<file path="src/rtl/i2c_master_write_byte.sv">
// Byte-level I2C write sequencer: turns one byte plus optional START/STOP into bit commands.
// Optional abort support is compiled in with `define I2C_WRITE_BYTE_ABORT_EN.
module i2c_master_write_byte (
    input  logic       clock,
    input  logic       reset_n,
    input  logic       go,
    input  logic [7:0] data_in,
    input  logic       with_start,
    input  logic       with_stop,
`ifdef I2C_WRITE_BYTE_ABORT_EN
    input  logic       abort,
    output logic       aborted,
`endif
    output logic       finish,
    output logic       bit_go,
    output logic [2:0] bit_command,
    input  logic       bit_finish
);

    localparam logic [2:0] CMD_START = 3'b010;
    localparam logic [2:0] CMD_STOP  = 3'b011;
    localparam logic [2:0] CMD_DATA0 = 3'b100;
    localparam logic [2:0] CMD_DATA1 = 3'b101;

    typedef enum logic [1:0] {StIdle, StIssue, StRelease, StDone} state_e;

    state_e     state_q, state_d;
    logic [3:0] step_q, step_d;
    logic [7:0] data_q, data_d;
    logic       start_q, start_d;
    logic       stop_q, stop_d;
    logic       finish_q, finish_d;
    logic       bit_go_q, bit_go_d;
    logic [2:0] cmd_q, cmd_d;
    logic [3:0] last_step;
`ifdef I2C_WRITE_BYTE_ABORT_EN
    logic       abort_pend_q, abort_pend_d;
    logic       aborted_q, aborted_d;
    logic       abort_now;
`endif

    // Step index -> command; the STOP slot is only reachable when stop is latched.
    function automatic logic [2:0] cmd_at(input logic [3:0] step, input logic [7:0] d,
                                          input logic s);
        logic [3:0] idx;
        idx = step - {3'b000, s};
        if (s && step == 4'd0) begin
            return CMD_START;
        end else if (idx < 4'd8) begin
            return d[3'd7 - idx[2:0]] ? CMD_DATA1 : CMD_DATA0;
        end else begin
            return CMD_STOP;
        end
    endfunction

    assign last_step = 4'd7 + {3'b000, start_q} + {3'b000, stop_q};

    always_comb begin
        state_d  = state_q;
        step_d   = step_q;
        data_d   = data_q;
        start_d  = start_q;
        stop_d   = stop_q;
        finish_d = finish_q;
        bit_go_d = bit_go_q;
        cmd_d    = cmd_q;
`ifdef I2C_WRITE_BYTE_ABORT_EN
        abort_pend_d = abort_pend_q;
        aborted_d    = aborted_q;
        abort_now    = abort_pend_q | abort;
`endif
        unique case (state_q)
            StIdle: begin
                if (go && !finish_q) begin
                    data_d   = data_in;
                    start_d  = with_start;
                    stop_d   = with_stop;
                    step_d   = 4'd0;
                    cmd_d    = cmd_at(4'd0, data_in, with_start);
                    bit_go_d = 1'b1;
                    state_d  = StIssue;
`ifdef I2C_WRITE_BYTE_ABORT_EN
                    abort_pend_d = 1'b0;
`endif
                end
            end
            StIssue: begin
`ifdef I2C_WRITE_BYTE_ABORT_EN
                if (abort) abort_pend_d = 1'b1;
`endif
                if (bit_finish) begin
                    bit_go_d = 1'b0;
                    state_d  = StRelease;
                end
            end
            StRelease: begin
`ifdef I2C_WRITE_BYTE_ABORT_EN
                if (abort) abort_pend_d = 1'b1;
`endif
                if (!bit_finish) begin
`ifdef I2C_WRITE_BYTE_ABORT_EN
                    // An abort always finishes with exactly one STOP on the bus.
                    if (abort_now) begin
                        if (cmd_q != CMD_STOP) begin
                            cmd_d    = CMD_STOP;
                            bit_go_d = 1'b1;
                            state_d  = StIssue;
                        end else begin
                            finish_d  = 1'b1;
                            aborted_d = 1'b1;
                            state_d   = StDone;
                        end
                    end else
`endif
                    begin
                        if (step_q == last_step) begin
                            finish_d = 1'b1;
                            state_d  = StDone;
                        end else begin
                            step_d   = step_q + 4'd1;
                            cmd_d    = cmd_at(step_q + 4'd1, data_q, start_q);
                            bit_go_d = 1'b1;
                            state_d  = StIssue;
                        end
                    end
                end
            end
            StDone: begin
                finish_d = 1'b1;
                if (!go) begin
                    finish_d = 1'b0;
                    state_d  = StIdle;
`ifdef I2C_WRITE_BYTE_ABORT_EN
                    aborted_d = 1'b0;
`endif
                end
            end
            default: state_d = StIdle;
        endcase
    end

    always_ff @(posedge clock) begin
        if (!reset_n) begin
            state_q  <= StIdle;
            step_q   <= 4'd0;
            data_q   <= 8'd0;
            start_q  <= 1'b0;
            stop_q   <= 1'b0;
            finish_q <= 1'b0;
            bit_go_q <= 1'b0;
            cmd_q    <= 3'b000;
`ifdef I2C_WRITE_BYTE_ABORT_EN
            abort_pend_q <= 1'b0;
            aborted_q    <= 1'b0;
`endif
        end else begin
            state_q  <= state_d;
            step_q   <= step_d;
            data_q   <= data_d;
            start_q  <= start_d;
            stop_q   <= stop_d;
            finish_q <= finish_d;
            bit_go_q <= bit_go_d;
            cmd_q    <= cmd_d;
`ifdef I2C_WRITE_BYTE_ABORT_EN
            abort_pend_q <= abort_pend_d;
            aborted_q    <= aborted_d;
`endif
        end
    end

    assign finish      = finish_q;
    assign bit_go      = bit_go_q;
    assign bit_command = cmd_q;
`ifdef I2C_WRITE_BYTE_ABORT_EN
    assign aborted     = aborted_q;
`endif

endmodule
</file>
<file path="config.mk">
export PLATFORM = asap7
export DESIGN_NAME = i2c_master_write_byte
export DESIGN_NICKNAME = d
export VERILOG_FILES = /design/src/rtl/i2c_master_write_byte.sv
export SDC_FILE = /design/constraint.sdc
export NUM_CORES = 1
export LEC_CHECK = 0
export BUFFER_PORTS_ARGS = -buffer_cell BUFx2_ASAP7_75t_R
export CAP_MARGIN = 10
export CELL_PAD_IN_SITES_DETAIL_PLACEMENT = 0
export CELL_PAD_IN_SITES_GLOBAL_PLACEMENT = 1
export CORE_AREA = 2 2 9 9.2
export CORNER = TC
export DETAILED_ROUTE_END_ITERATION = 10
export DIE_AREA = 0 0 11 11.2
export GPL_TIMING_DRIVEN = 0
export PLACE_DENSITY = 0.74
export RECOVER_POWER = 100
export SYNTH_ARGS = -nofsm -noshare
export SYNTH_HDL_FRONTEND = slang
export SYNTH_SLANG_ARGS = --single-unit
</file>
<file path="constraint.sdc">
# times in ps, capacitances in fF
create_clock -name clock -period 270 [get_ports clock]
set_input_delay 27 -clock clock [delete_from_list [all_inputs] [get_ports clock]]
set_output_delay 27 -clock clock [all_outputs]
set_load 2 [all_outputs]
</file>
# After elaboration in Yosys (flattened, before gate mapping)
# Index checks and enable logic that the tools add are counted.
# classes
n_reduce_logical,13
n_lt_le_gt_ge,4
n_eq_ne,10
mux,33
n_addsub,7
# ops
cell,count
2-to-1 mux 3 bit,7
2-to-1 mux 4 bit,3
!= test 2 bit (second input constant),6
2-to-1 mux 1 bit,11
2-to-1 mux 2 bit,5
< comparator 3 x 4 -> 1 bit (second input constant),2
< comparator 4 bit (second input constant),2
one-hot mux 2 bit (4 select lines),1
one-hot mux 4 bit (2 select lines),1
AND reduction 4 bit,2
binary-select mux 1 bit (select 3 bit),2
one-hot mux 3 bit (2 select lines),1
AND reduction 5 bit,1
adder 3 x 1 -> 4 bit (first input constant),1
adder 4 x 1 -> 4 bit,1
adder 4 x 1 -> 4 bit (second input constant),1
== test 2 bit (second input constant),2
== test 4 bit,1
zero test 4 bit,1
nonzero test 2 bit,2
subtractor 4 x 1 -> 4 bit,1
one-hot mux 1 bit (3 select lines),1
AND reduction 3 bit,1
nonzero test 3 bit,1
9 further kinds,10
# totals
reg_bits,21
in_bits,14
output_inout_bits,5
wordCells,75

# Longest topological paths before layout
# Gate-level depths: netlist (run 1).
# depth
depth_word,11
ltp_mapped,8

# Least setup slack after synthesis (run 1)
# Ideal clock, no wire load.
# synth_timing
path_type,register to register
start,register start_q
end,register cmd_q[2] (netlist: bit_command[2])
path_stages_with_launch,9
synth_period_minus_slack_ps,278.4
n_path_buf,2
t_arrival_ps,258.3
setup_slack_ps,-8.4
cell_sequence,DFFHQNx1 BUFx6f XOR2x1 NAND2x1 AND4x1 NOR2x1 BUFx6f NAND2x1 OA211x2
# synth_between
elab_chain_len,7
elab_cells_between_ends,13
classes_between,add/sub: 3; order compare: 1; eq/ne: 2; mux: 5; reduce/logical: 2
# synth_lines
item,line,text
from (decl),30,"logic start_q, start_d;"
from (signal assigned),160,start_q <= start_d;
subtractor 4 x 1 -> 4 bit,46,"idx = step - {3'b000, s};"
< comparator 4 bit,49,end else if (idx < 4'd8) begin
2-to-1 mux 3 bit,49,
2-to-1 mux 3 bit,47,if (s && step == 4'd0) begin
2-to-1 mux 3 bit,116,if (step_q == last_step) begin
2-to-1 mux 3 bit,100,if (!bit_finish) begin
one-hot mux 3 bit (2 select lines),72,unique case (state_q)
to (signal assigned),164,cmd_q <= cmd_d;
to (decl),34,"logic [2:0] cmd_q, cmd_d;"
# Parallel ways exist; a longest one is shown, timed or not. The select of a mux whose other input is x is not followed.
# A chain may end at the register's enable or synchronous reset.

# Worst setup path after layout (run 1)
# layout_timing
start,register start_q
end,register cmd_q[0] (netlist: bit_command[0])
# layout_between
elab_chain_len,10
elab_cells_between_ends,17
classes_between,add/sub: 4; order compare: 1; eq/ne: 2; mux: 8; reduce/logical: 2
# layout_lines
item,line,text
subtractor 4 x 1 -> 4 bit,46,
subtractor 3 bit,50,return d[3'd7 - idx[2:0]] ? CMD_DATA1 : CMD_DATA0;
binary-select mux 1 bit (select 3 bit),50,
2-to-1 mux 1 bit (implied by the code),50,
2-to-1 mux 1 bit,50,
2-to-1 mux 3 bit,49,
2-to-1 mux 3 bit,47,
2-to-1 mux 3 bit,116,
2-to-1 mux 3 bit,100,
one-hot mux 3 bit (2 select lines),72,
# Parallel ways exist; a longest one is shown, timed or not. The select of a mux whose other input is x is not followed.

==> impl_metrics.env, run 1 <==
export IMPL_hold_viol=0
export IMPL_first_pass_iters=3
export IMPL_endpoint_kind="register"
export IMPL_chipWidth_um=11
export IMPL_arrival_ps=331
export IMPL_io_pin_count=19
export IMPL_layout_setup_ws_ps=-11.9
export IMPL_cts_sinks=21
export IMPL_layout_drive_gt1_share_pct=53.2
export IMPL_antenna_cells=0
export IMPL_crit_cells=8
export IMPL_clk_pin_slew_worst_paths_ps=39
export IMPL_instances_no_fill=242
export IMPL_ys_seq_area_share_pct=32.2
export IMPL_grt_start_max_net_pins=12
export IMPL_ir_worst_vdd_uv=2270
export IMPL_dpl_instance_area_um2=21.9
export IMPL_cap_violations=0
export IMPL_wl_per_cell_um=1.69
export IMPL_r2r_cells=8
export IMPL_report_final_slew_viol_count=0
export IMPL_vias_per_cell=6.07
export IMPL_final_net_count=205
export IMPL_crit_top_cell="OA211x2"
export IMPL_ys_async_sr_fraction_pct=0
export IMPL_grt_pass1_vias=1324
export IMPL_insertion_delay_ps=49
export IMPL_synth_warnings=1
export IMPL_critPathSlowestCell="DFFHQNx1"
export IMPL_grt_ovfl_total=0
export IMPL_syn_area_um2=19.0
export IMPL_max_stage_delay_ps=65
export IMPL_crit_required_ps=319
export IMPL_globalplace_congestion=0.498
export IMPL_rsz0062_at_grt="true"
export IMPL_clockRootBuffer="BUFx2"
export IMPL_drc=0
export IMPL_violations="negative setup slack"
export IMPL_fin_crit_ps=282
export IMPL_placedCellCount=221
export IMPL_hold_class="in2reg"
export IMPL_slew_headroom_pct=79.3
export IMPL_worstPathCellList="BUFx6f > XOR2x1 > BUFx3 > NAND2x1 > AO221x1 > OA211x2 > OR4x1 > OA211x2"
export IMPL_io_buffers=18
export IMPL_finish_utilization_pct=49.4
export IMPL_crit_buf_inv=2
export IMPL_fp_dieH_um=11.2
export IMPL_crit_path_max_fanout=3
export IMPL_skew_ps=4.72
export IMPL_htree_levels=1
export IMPL_antenna_left=0
export IMPL_start_util_pct=39.2
export IMPL_final_cell_mix="BUFx2 (26), DFFHQNx1 (19), OA211x2 (18)"
export IMPL_vias=1468
export IMPL_wl_um=409
export IMPL_worst_setup_path_type="reg2reg"
export IMPL_syn_inst=151
export IMPL_critical_path_top_delay_family="compound AO/OA/AOI/OAI gates"
export IMPL_critPathLaunch="start_q"
export IMPL_fin_area_um2=24.0
export IMPL_fin_crit_sh_pct=104
export IMPL_dp_hpwl_um=297
export IMPL_hold_depth=2
export IMPL_hp_start="data_in[2]"
export IMPL_synthesis_nets=165
export IMPL_grt_pass1_wl_um=653
export IMPL_status="finished with violations"
export IMPL_first_iter_violations=29
export IMPL_area_growth_pct=26.0
export IMPL_max_freq_mhz=3550
export IMPL_layout_commonest_cell="BUFx2"
export IMPL_tns_ps=-40.7
export IMPL_floorplan_core_area_um2=48.5
export IMPL_dieArea_um2=123
export IMPL_critPathLaunchType="register"
export IMPL_tritoncts="built"
export IMPL_synth_main_ff_cell="DFFHQNx1"
export IMPL_synth_cell_types=28
export IMPL_p_per_area_nw_per_um2=10600
export IMPL_fp_row_count=26
export IMPL_cts_buffer_depth=2
export IMPL_max_slew_worst_pin_slew_ps=66.4
export IMPL_power_leakage_nw=23.1
export IMPL_grt_usage_pct=4.04
export IMPL_syn_area_per_cell_um2=0.126
export IMPL_numCtsBuffers=3
export IMPL_setup_violations_final=6
export IMPL_r2r_start="start_q"
export IMPL_dp_slack_ps=-29.4
export IMPL_ys_ff_latch=21
-- registers in the layout, summed over array words and instances (netlist names) --
| register | cells |
|---|---|
| start_q | 1 |
| bit_command | 3 |
| step_q | 4 |
| stop_q | 1 |
| finish | 1 |
| bit_go | 1 |
| data_q | 8 |
| state_q | 2 |
-- metrics by stage --
stage / power (mW) / hold slack, ps
detailed placement: 0.201 / 63.0
CTS: 0.252 / 3.61
global placement: 0.200 / 62.7
finish: 0.255 / 4.33
global route: 0.264 / 0.326
floorplan: 0.186 / 46.4
-- path summary, 6_finish.rpt --
path	end	slack, ps
worst max-delay path	bit_command[0]	-12
worst min-delay path	data_q[2]	4
worst max register to register	bit_command[0]	-12
worst min register to register	bit_command[2]	75
-- synth_stat cells (all sizes together) (2+ instances only) --
library cell,n,area [µm²]
OA211,18,2.10
AND2,8,0.700
AND3,3,0.379
AO21,12,1.05
OR3,9,0.787
AOI21,6,0.700
AND4,4,0.408
XNOR2,2,0.335
OA21,12,1.22
BUF,10,1.14
AO32,2,0.233
NOR2,2,0.175
AO221,2,0.292
NAND2,16,1.46
DFFHQN,21,6.12
INV,17,0.744
-- metal layers --
metal  GRT usage, %  wire length (µm)
M2             8.67               162
M3             8.00               197
M4             1.26                31
M5             1.62                18
M6                0                 0
M7                0                 0
-- layout make-up --
| cell class | instances | area (µm²) |
|---|---|---|
| multi-input cells | 103 | 11.2 |
| fillers | 262 | 24.5 |
| clock buffers | 4 | 0.292 |
| plain buffers | 10 | 1.14 |
| repair buffers | 35 | 2.92 |
| inverters | 17 | 0.802 |
| well taps | 52 | 1.52 |
| flip-flops and latches | 21 | 6.15 |
-- cells by family (layout without fill, tap and decap cells) --
family / after synthesis / count (layout) / synth area share, %
AO/OA/AOI/OAI: 54 / 54 / 31.4
AND/OR/NAND/NOR: 46 / 46 / 23.9
flip-flops: 21 / 21 / 32.2
XOR/XNOR: 3 / 3 / 2.68
buffers and inverters: 27 / 66 / 9.88
-- what timing repair did --
| action | CTS | global route |
|---|---|---|
| resized for setup | 11 | 2 |
| gates cloned | 2 | 0 |
| hold buffers | 0 | 0 |
| setup buffers | 8 | 7 |
| pin swaps | 7 | 6 |
| setup endpoints to repair | 8 | 7 |
-- power breakdown --
part           switching [mW]  internal, mW  leakage [nW]
sequential            0.00601         0.106          4.82
combinational          0.0453        0.0527          18.0
clock                  0.0298        0.0152         0.273
Power figures use the tool's default switching activity.
==> inputs of run 2 (changes only) <==
--- a/config.mk
+++ b/config.mk
@@ -14,7 +14,7 @@
 export DETAILED_ROUTE_END_ITERATION = 10
 export DIE_AREA = 0 0 11 11.2
 export GPL_TIMING_DRIVEN = 0
-export PLACE_DENSITY = 0.74
+export PLACE_DENSITY_LB_ADDON = 0.05
 export RECOVER_POWER = 100
 export SYNTH_ARGS = -nofsm -noshare
 export SYNTH_HDL_FRONTEND = slang
==> impl_metrics.env, run 2 (synthesis gave the netlist of run 1 again) <==
export IMPL_grt_pass1_vias=1391
export IMPL_power_leakage_nw=21.6
export IMPL_critPathLaunch="step_q[0]"
export IMPL_cap_violations=0
export IMPL_grt_pass1_wl_um=680
export IMPL_max_freq_mhz=3500
export IMPL_slew_headroom_pct=81.8
export IMPL_critPathLaunchType="register"
export IMPL_final_cell_mix="BUFx2 (26), DFFHQNx1 (20), OA211x2 (18)"
export IMPL_highest_layer="M5"
export IMPL_fin_crit_sh_pct=106
export IMPL_postCtsHoldBufs=0
export IMPL_ir_worst_vdd_uv=2200
export IMPL_wl_um=404
export IMPL_status="finished with violations"
export IMPL_fp_row_count=26
export IMPL_p_per_area_nw_per_um2=10800
export IMPL_layout_commonest_cell="BUFx2"
export IMPL_layout_drive_gt1_share_pct=50.3
export IMPL_htree_levels=1
export IMPL_area_growth_pct=22.1
export IMPL_max_stage_delay_ps=81
export IMPL_endpoint_kind="register"
export IMPL_vias_per_cell=6.02
export IMPL_tritoncts="built"
export IMPL_vias=1402
export IMPL_top_register="data_q"
export IMPL_hold_class="in2reg"
export IMPL_p_total_mw=0.250
export IMPL_insertion_delay_ps=48
export IMPL_grt_usage_pct=4.24
export IMPL_fin_area_um2=23.2
export IMPL_crit_top_cell="OA211x2"
export IMPL_dp_hpwl_um=310
export IMPL_num_fill_cells=277
export IMPL_worstPathCellList="XOR2x1 > BUFx3 > NAND2x1 > AO221x1 > OA211x2 > OR4x1 > OA211x2"
export IMPL_first_pass_iters=3
export IMPL_globalplace_congestion=0.505
export IMPL_grt_ovfl_total=0
export IMPL_rsz0062_at_grt="true"
export IMPL_final_net_count=196
export IMPL_dpl_instance_area_um2=21.9
export IMPL_chipWidth_um=11
export IMPL_wl_m3_um=184
export IMPL_drc=0
export IMPL_arrival_ps=333
export IMPL_report_final_slew_viol_count=0
export IMPL_largest_reg_flops=8
export IMPL_r2r_start="step_q[0]"
export IMPL_hp_start="with_stop"
export IMPL_numCtsBuffers=3
export IMPL_wl_m2_um=174
export IMPL_fin_crit_ps=286
export IMPL_skew_ps=3.93
export IMPL_clockRootBuffer="BUFx2"
export IMPL_dieArea_um2=123
export IMPL_worst_setup_path_type="reg2reg"
export IMPL_io_pin_count=19
export IMPL_floorplan_core_area_um2=48.5
export IMPL_start_util_pct=39.2
export IMPL_tns_ps=-59.8
export IMPL_antenna_cells=0
export IMPL_max_slew_worst_pin_slew_ps=58.2
export IMPL_io_buffers=18
export IMPL_crit_required_ps=318
export IMPL_fp_dieH_um=11.2
export IMPL_hold_viol=0
export IMPL_grt_start_max_net_pins=12
export IMPL_critPathSlowestCell="DFFHQNx2"
export IMPL_crit_path_max_fanout=4
export IMPL_violations="negative setup slack"
export IMPL_finish_utilization_pct=47.9
export IMPL_setup_violations_final=7
export IMPL_wl_per_cell_um=1.73
export IMPL_cts_buffer_depth=2
export IMPL_clk_pin_slew_worst_paths_ps=37
export IMPL_antenna_left=0
export IMPL_cts_sinks=21
export IMPL_layout_setup_ws_ps=-15.7
export IMPL_wl_m4_um=37
export IMPL_first_iter_violations=35
==> run 2: changes by cell type in the layout (fill, tap and decap cells not counted), sizes merged <==
cell,previous run,this run
BUF,49,40
==> run 2: area by class of cell <==
class / instances / area (µm²) / area share, %
plain buffers: 10 / 1.14 / 4.89
multi-input cells: 103 / 11.2 / 48.1
repair buffers: 26 / 2.19 / 9.41
well taps: 52 / 1.52 / 6.52
flip-flops and latches: 21 / 6.14 / 26.4
clock buffers: 4 / 0.292 / 1.25
inverters: 17 / 0.802 / 3.45
==> run 2: through the flow <==
step | hold slack [ps] | instances | setup WS [ps]
after global placement | 62.7 | 221 | -29.9
after global routing | 0.0397 | 233 | -18.8
after CTS | 3.99 | 231 | -14.6
final | 5.17 | 233 | -15.7
after floorplan | 46.4 | 151 | -8.25
after detailed placement | 62.9 | 221 | -29.4
==> run 2: power by group <==
| part | switching [mW] | total (mW) | internal [mW] |
|---|---|---|---|
| registers | 0.00625 | 0.112 | 0.106 |
| clock network | 0.0289 | 0.0441 | 0.0152 |
| logic | 0.0444 | 0.0943 | 0.0499 |
| total | 0.0796 | 0.250 | 0.171 |
==> run 2: final timing paths <==
path         cells past startpoint  slack (ps)              to
max                              7         -16  bit_command[0]
min                              2           5          stop_q
max reg2reg                      7         -16  bit_command[0]
min reg2reg                      2          75  bit_command[2]
==> run 2: repair_timing <==
action                                  4_1_cts  5_1_grt
resized for setup                            13        1
endpoints found under the setup margin        8        7
setup buffers                                 4        2
pin swaps                                    12       10
cloned                                        2        0
==> run 2: layer usage <==
layer	track usage, %	vias up
M4	2.19	13
M1	-	588
M2	9.36	744
M3	7.98	57
M7	0	-
M5	1.05	0
M6	0	0
==> run 2: critical path, delay by kind of cell, from the launching register on <==
family / cells / cell delay [ps]
buf+inv: 1 / 24
flops: 1 / 81
xor+xnor: 1 / 37
compound gates: 3 / 101
simple gates: 2 / 40
==> inputs of run 3 (changes only) <==
==> config.mk (replaced) <==
export PLATFORM = asap7
export DESIGN_NAME = i2c_master_write_byte
export DESIGN_NICKNAME = d
export VERILOG_FILES = /design/src/rtl/i2c_master_write_byte.sv
export SDC_FILE = /design/constraint.sdc
export NUM_CORES = 1
export LEC_CHECK = 0
export BUFFER_PORTS_ARGS = -buffer_cell BUFx4_ASAP7_75t_R
export CAP_MARGIN = 10
export CELL_PAD_IN_SITES_DETAIL_PLACEMENT = 0
export CELL_PAD_IN_SITES_GLOBAL_PLACEMENT = 1
export CORE_AREA = 1 1 8 8.2
export CORNER = TC
export DETAILED_ROUTE_END_ITERATION = 10
export DIE_AREA = 0 0 9 9.2
export GPL_TIMING_DRIVEN = 0
export PLACE_DENSITY_LB_ADDON = 0.05
export RECOVER_POWER = 100
export SLEW_MARGIN = 30
export SYNTH_ARGS = -nofsm -noshare
export SYNTH_HDL_FRONTEND = slang
export SYNTH_SLANG_ARGS = --single-unit
==> impl_metrics.env, run 3 (synthesis gave the netlist of run 1 again) <==
export IMPL_status="finished with violations"
export IMPL_violations="negative setup slack"
export IMPL_critPathLaunchType="register"
export IMPL_power_leakage_nw=23.0
export IMPL_skew_ps=4.42
export IMPL_critical_path_top_delay_family="compound AO/OA/AOI/OAI gates"
export IMPL_slew_headroom_pct=81.8
export IMPL_cap_violations=0
export IMPL_first_pass_iters=2
export IMPL_hold_ws_ps=10.4
export IMPL_numCtsBuffers=3
export IMPL_wl_um=389
export IMPL_r2r_end="bit_command[0]"
export IMPL_critPathSlowestCell="DFFHQNx2"
export IMPL_max_freq_mhz=3540
export IMPL_hold_viol=0
export IMPL_endpoint="bit_command[0]"
export IMPL_dp_slack_ps=-28.7
export IMPL_crit_top_cell="OA211x2"
export IMPL_first_iter_violations=32
export IMPL_grt_start_max_net_pins=13
export IMPL_grt_pass1_vias=1387
export IMPL_fin_crit_ps=282
export IMPL_layout_setup_ws_ps=-12.1
export IMPL_drc=0
export IMPL_grt_usage_pct=6.07
export IMPL_insertion_delay_ps=49
export IMPL_chipWidth_um=9
export IMPL_antenna_cells=0
export IMPL_worstPathCellList="BUFx3 > NOR2x1 > AO21x1 > OA21x2 > OA211x2 > OR4x1 > OA211x2"
export IMPL_htree_levels=1
export IMPL_crit_required_ps=323
export IMPL_area_growth_pct=25.3
export IMPL_dieArea_um2=82.8
export IMPL_critPathLaunch="step_q[0]"
export IMPL_r2r_start="step_q[0]"
export IMPL_layout_drive_gt1_share_pct=50.0
export IMPL_fin_area_um2=23.9
export IMPL_crit_cells=7
export IMPL_report_final_slew_viol_count=0
export IMPL_cts_sinks=21
export IMPL_instances_no_fill=236
export IMPL_antenna_left=0
export IMPL_io_buffers=18
export IMPL_crit_buf_inv=1
export IMPL_start_util_pct=38.9
export IMPL_worst_setup_path_type="reg2reg"
export IMPL_vias_per_cell=6.17
export IMPL_arrival_ps=335
export IMPL_hold_class="in2reg"
export IMPL_cts_buffer_depth=2
export IMPL_dp_hpwl_um=290
export IMPL_setup_violations_final=7
export IMPL_finish_utilization_pct=48.8
export IMPL_dpl_instance_area_um2=22.4
export IMPL_ir_worst_vdd_uv=2000
export IMPL_wl_per_cell_um=1.65
export IMPL_postCtsHoldBufs=0
export IMPL_fin_crit_sh_pct=104
export IMPL_clk_pin_slew_worst_paths_ps=40
export IMPL_crit_path_max_fanout=5
export IMPL_grt_pass1_wl_um=638
export IMPL_final_net_count=199
export IMPL_fp_row_count=26
export IMPL_endpoint_kind="register"
export IMPL_rrSetupSlack_ps=-12
export IMPL_largest_reg_flops=8
export IMPL_vias=1455
export IMPL_max_stage_delay_ps=81
export IMPL_r2r_cells=7
export IMPL_io_pin_count=19
export IMPL_top_register="data_q"
export IMPL_clockRootBuffer="BUFx2"
export IMPL_p_per_area_nw_per_um2=11200
export IMPL_max_slew_worst_pin_slew_ps=58.2
export IMPL_floorplan_core_area_um2=48.9
export IMPL_globalplace_congestion=0.502
export IMPL_grt_ovfl_total=0
export IMPL_fp_dieH_um=9.20
export IMPL_layout_commonest_cell="DFFHQNx1"
export IMPL_final_cell_mix="DFFHQNx1 (19), OA211x2 (18), BUFx4 (18)"
export IMPL_placedCellCount=221
export IMPL_rsz0062_at_grt="true"
export IMPL_tritoncts="built"
==> run 3: metal layers <==
layer	wire (µm)	share of wire (%)	GRT usage, %
M2	166	43	14.0
M4	25	6.4	1.94
M5	13	3.3	2.13
M3	183	47	11.6
M7	0	0	0
M6	0	0	0
==> run 3: area by class of cell <==
| type | instances | area [µm²] |
|---|---|---|
| Clock buffer | 4 | 0.423 |
| Fill cell | 278 | 25.0 |
| Sequential cell | 21 | 6.15 |
| Timing Repair Buffer | 29 | 2.90 |
| Inverter | 17 | 0.787 |
| Buffer | 10 | 1.17 |
| Tap cell | 52 | 1.52 |
| Multi-Input combinational cell | 103 | 10.9 |
==> run 3: how the worst min path moves through the flow <==
| stage | from | endpoint | slack (ps) | cells past startpoint |
|---|---|---|---|---|
| floorplan | data_in[0] | data_q[0] | 46 | 1 |
| global placement | data_in[1] | data_q[1] | 70 | 2 |
| detailed placement | data_in[2] | data_q[2] | 70 | 2 |
| CTS | with_stop | stop_q | 9 | 2 |
| global route | with_stop | stop_q | 6 | 2 |
| finish | data_in[4] | data_q[4] | 10 | 2 |
==> run 3: worst reg2reg max path, stage by stage (launching register included) <==
cell and delay (ps):
DFFHQNx2 81, BUFx3 32, NOR2x1 23, AO21x1 26, OA21x2 17, OA211x2 36
OR4x1 37, OA211x2 35
==> run 3: power by group <==
part           internal (mW)  total (mW)  switching (mW)
registers              0.106       0.111         0.00566
logic                 0.0532      0.0979          0.0447
clock network         0.0270      0.0572          0.0302
==> run 3: repair_timing <==
action,in CTS,in global routing
gates cloned,1,0
pin swaps,7,3
endpoints found under the setup margin,8,7
setup buffers,9,1
resized for setup,8,1
==> run 3: stage by stage <==
step	power, mW	setup TNS, ps
after floorplan	0.186	-33.0
after global placement	0.205	-161
after detailed placement	0.205	-167
after CTS	0.268	-60.7
after global routing	0.275	-106
final	0.266	-59.4
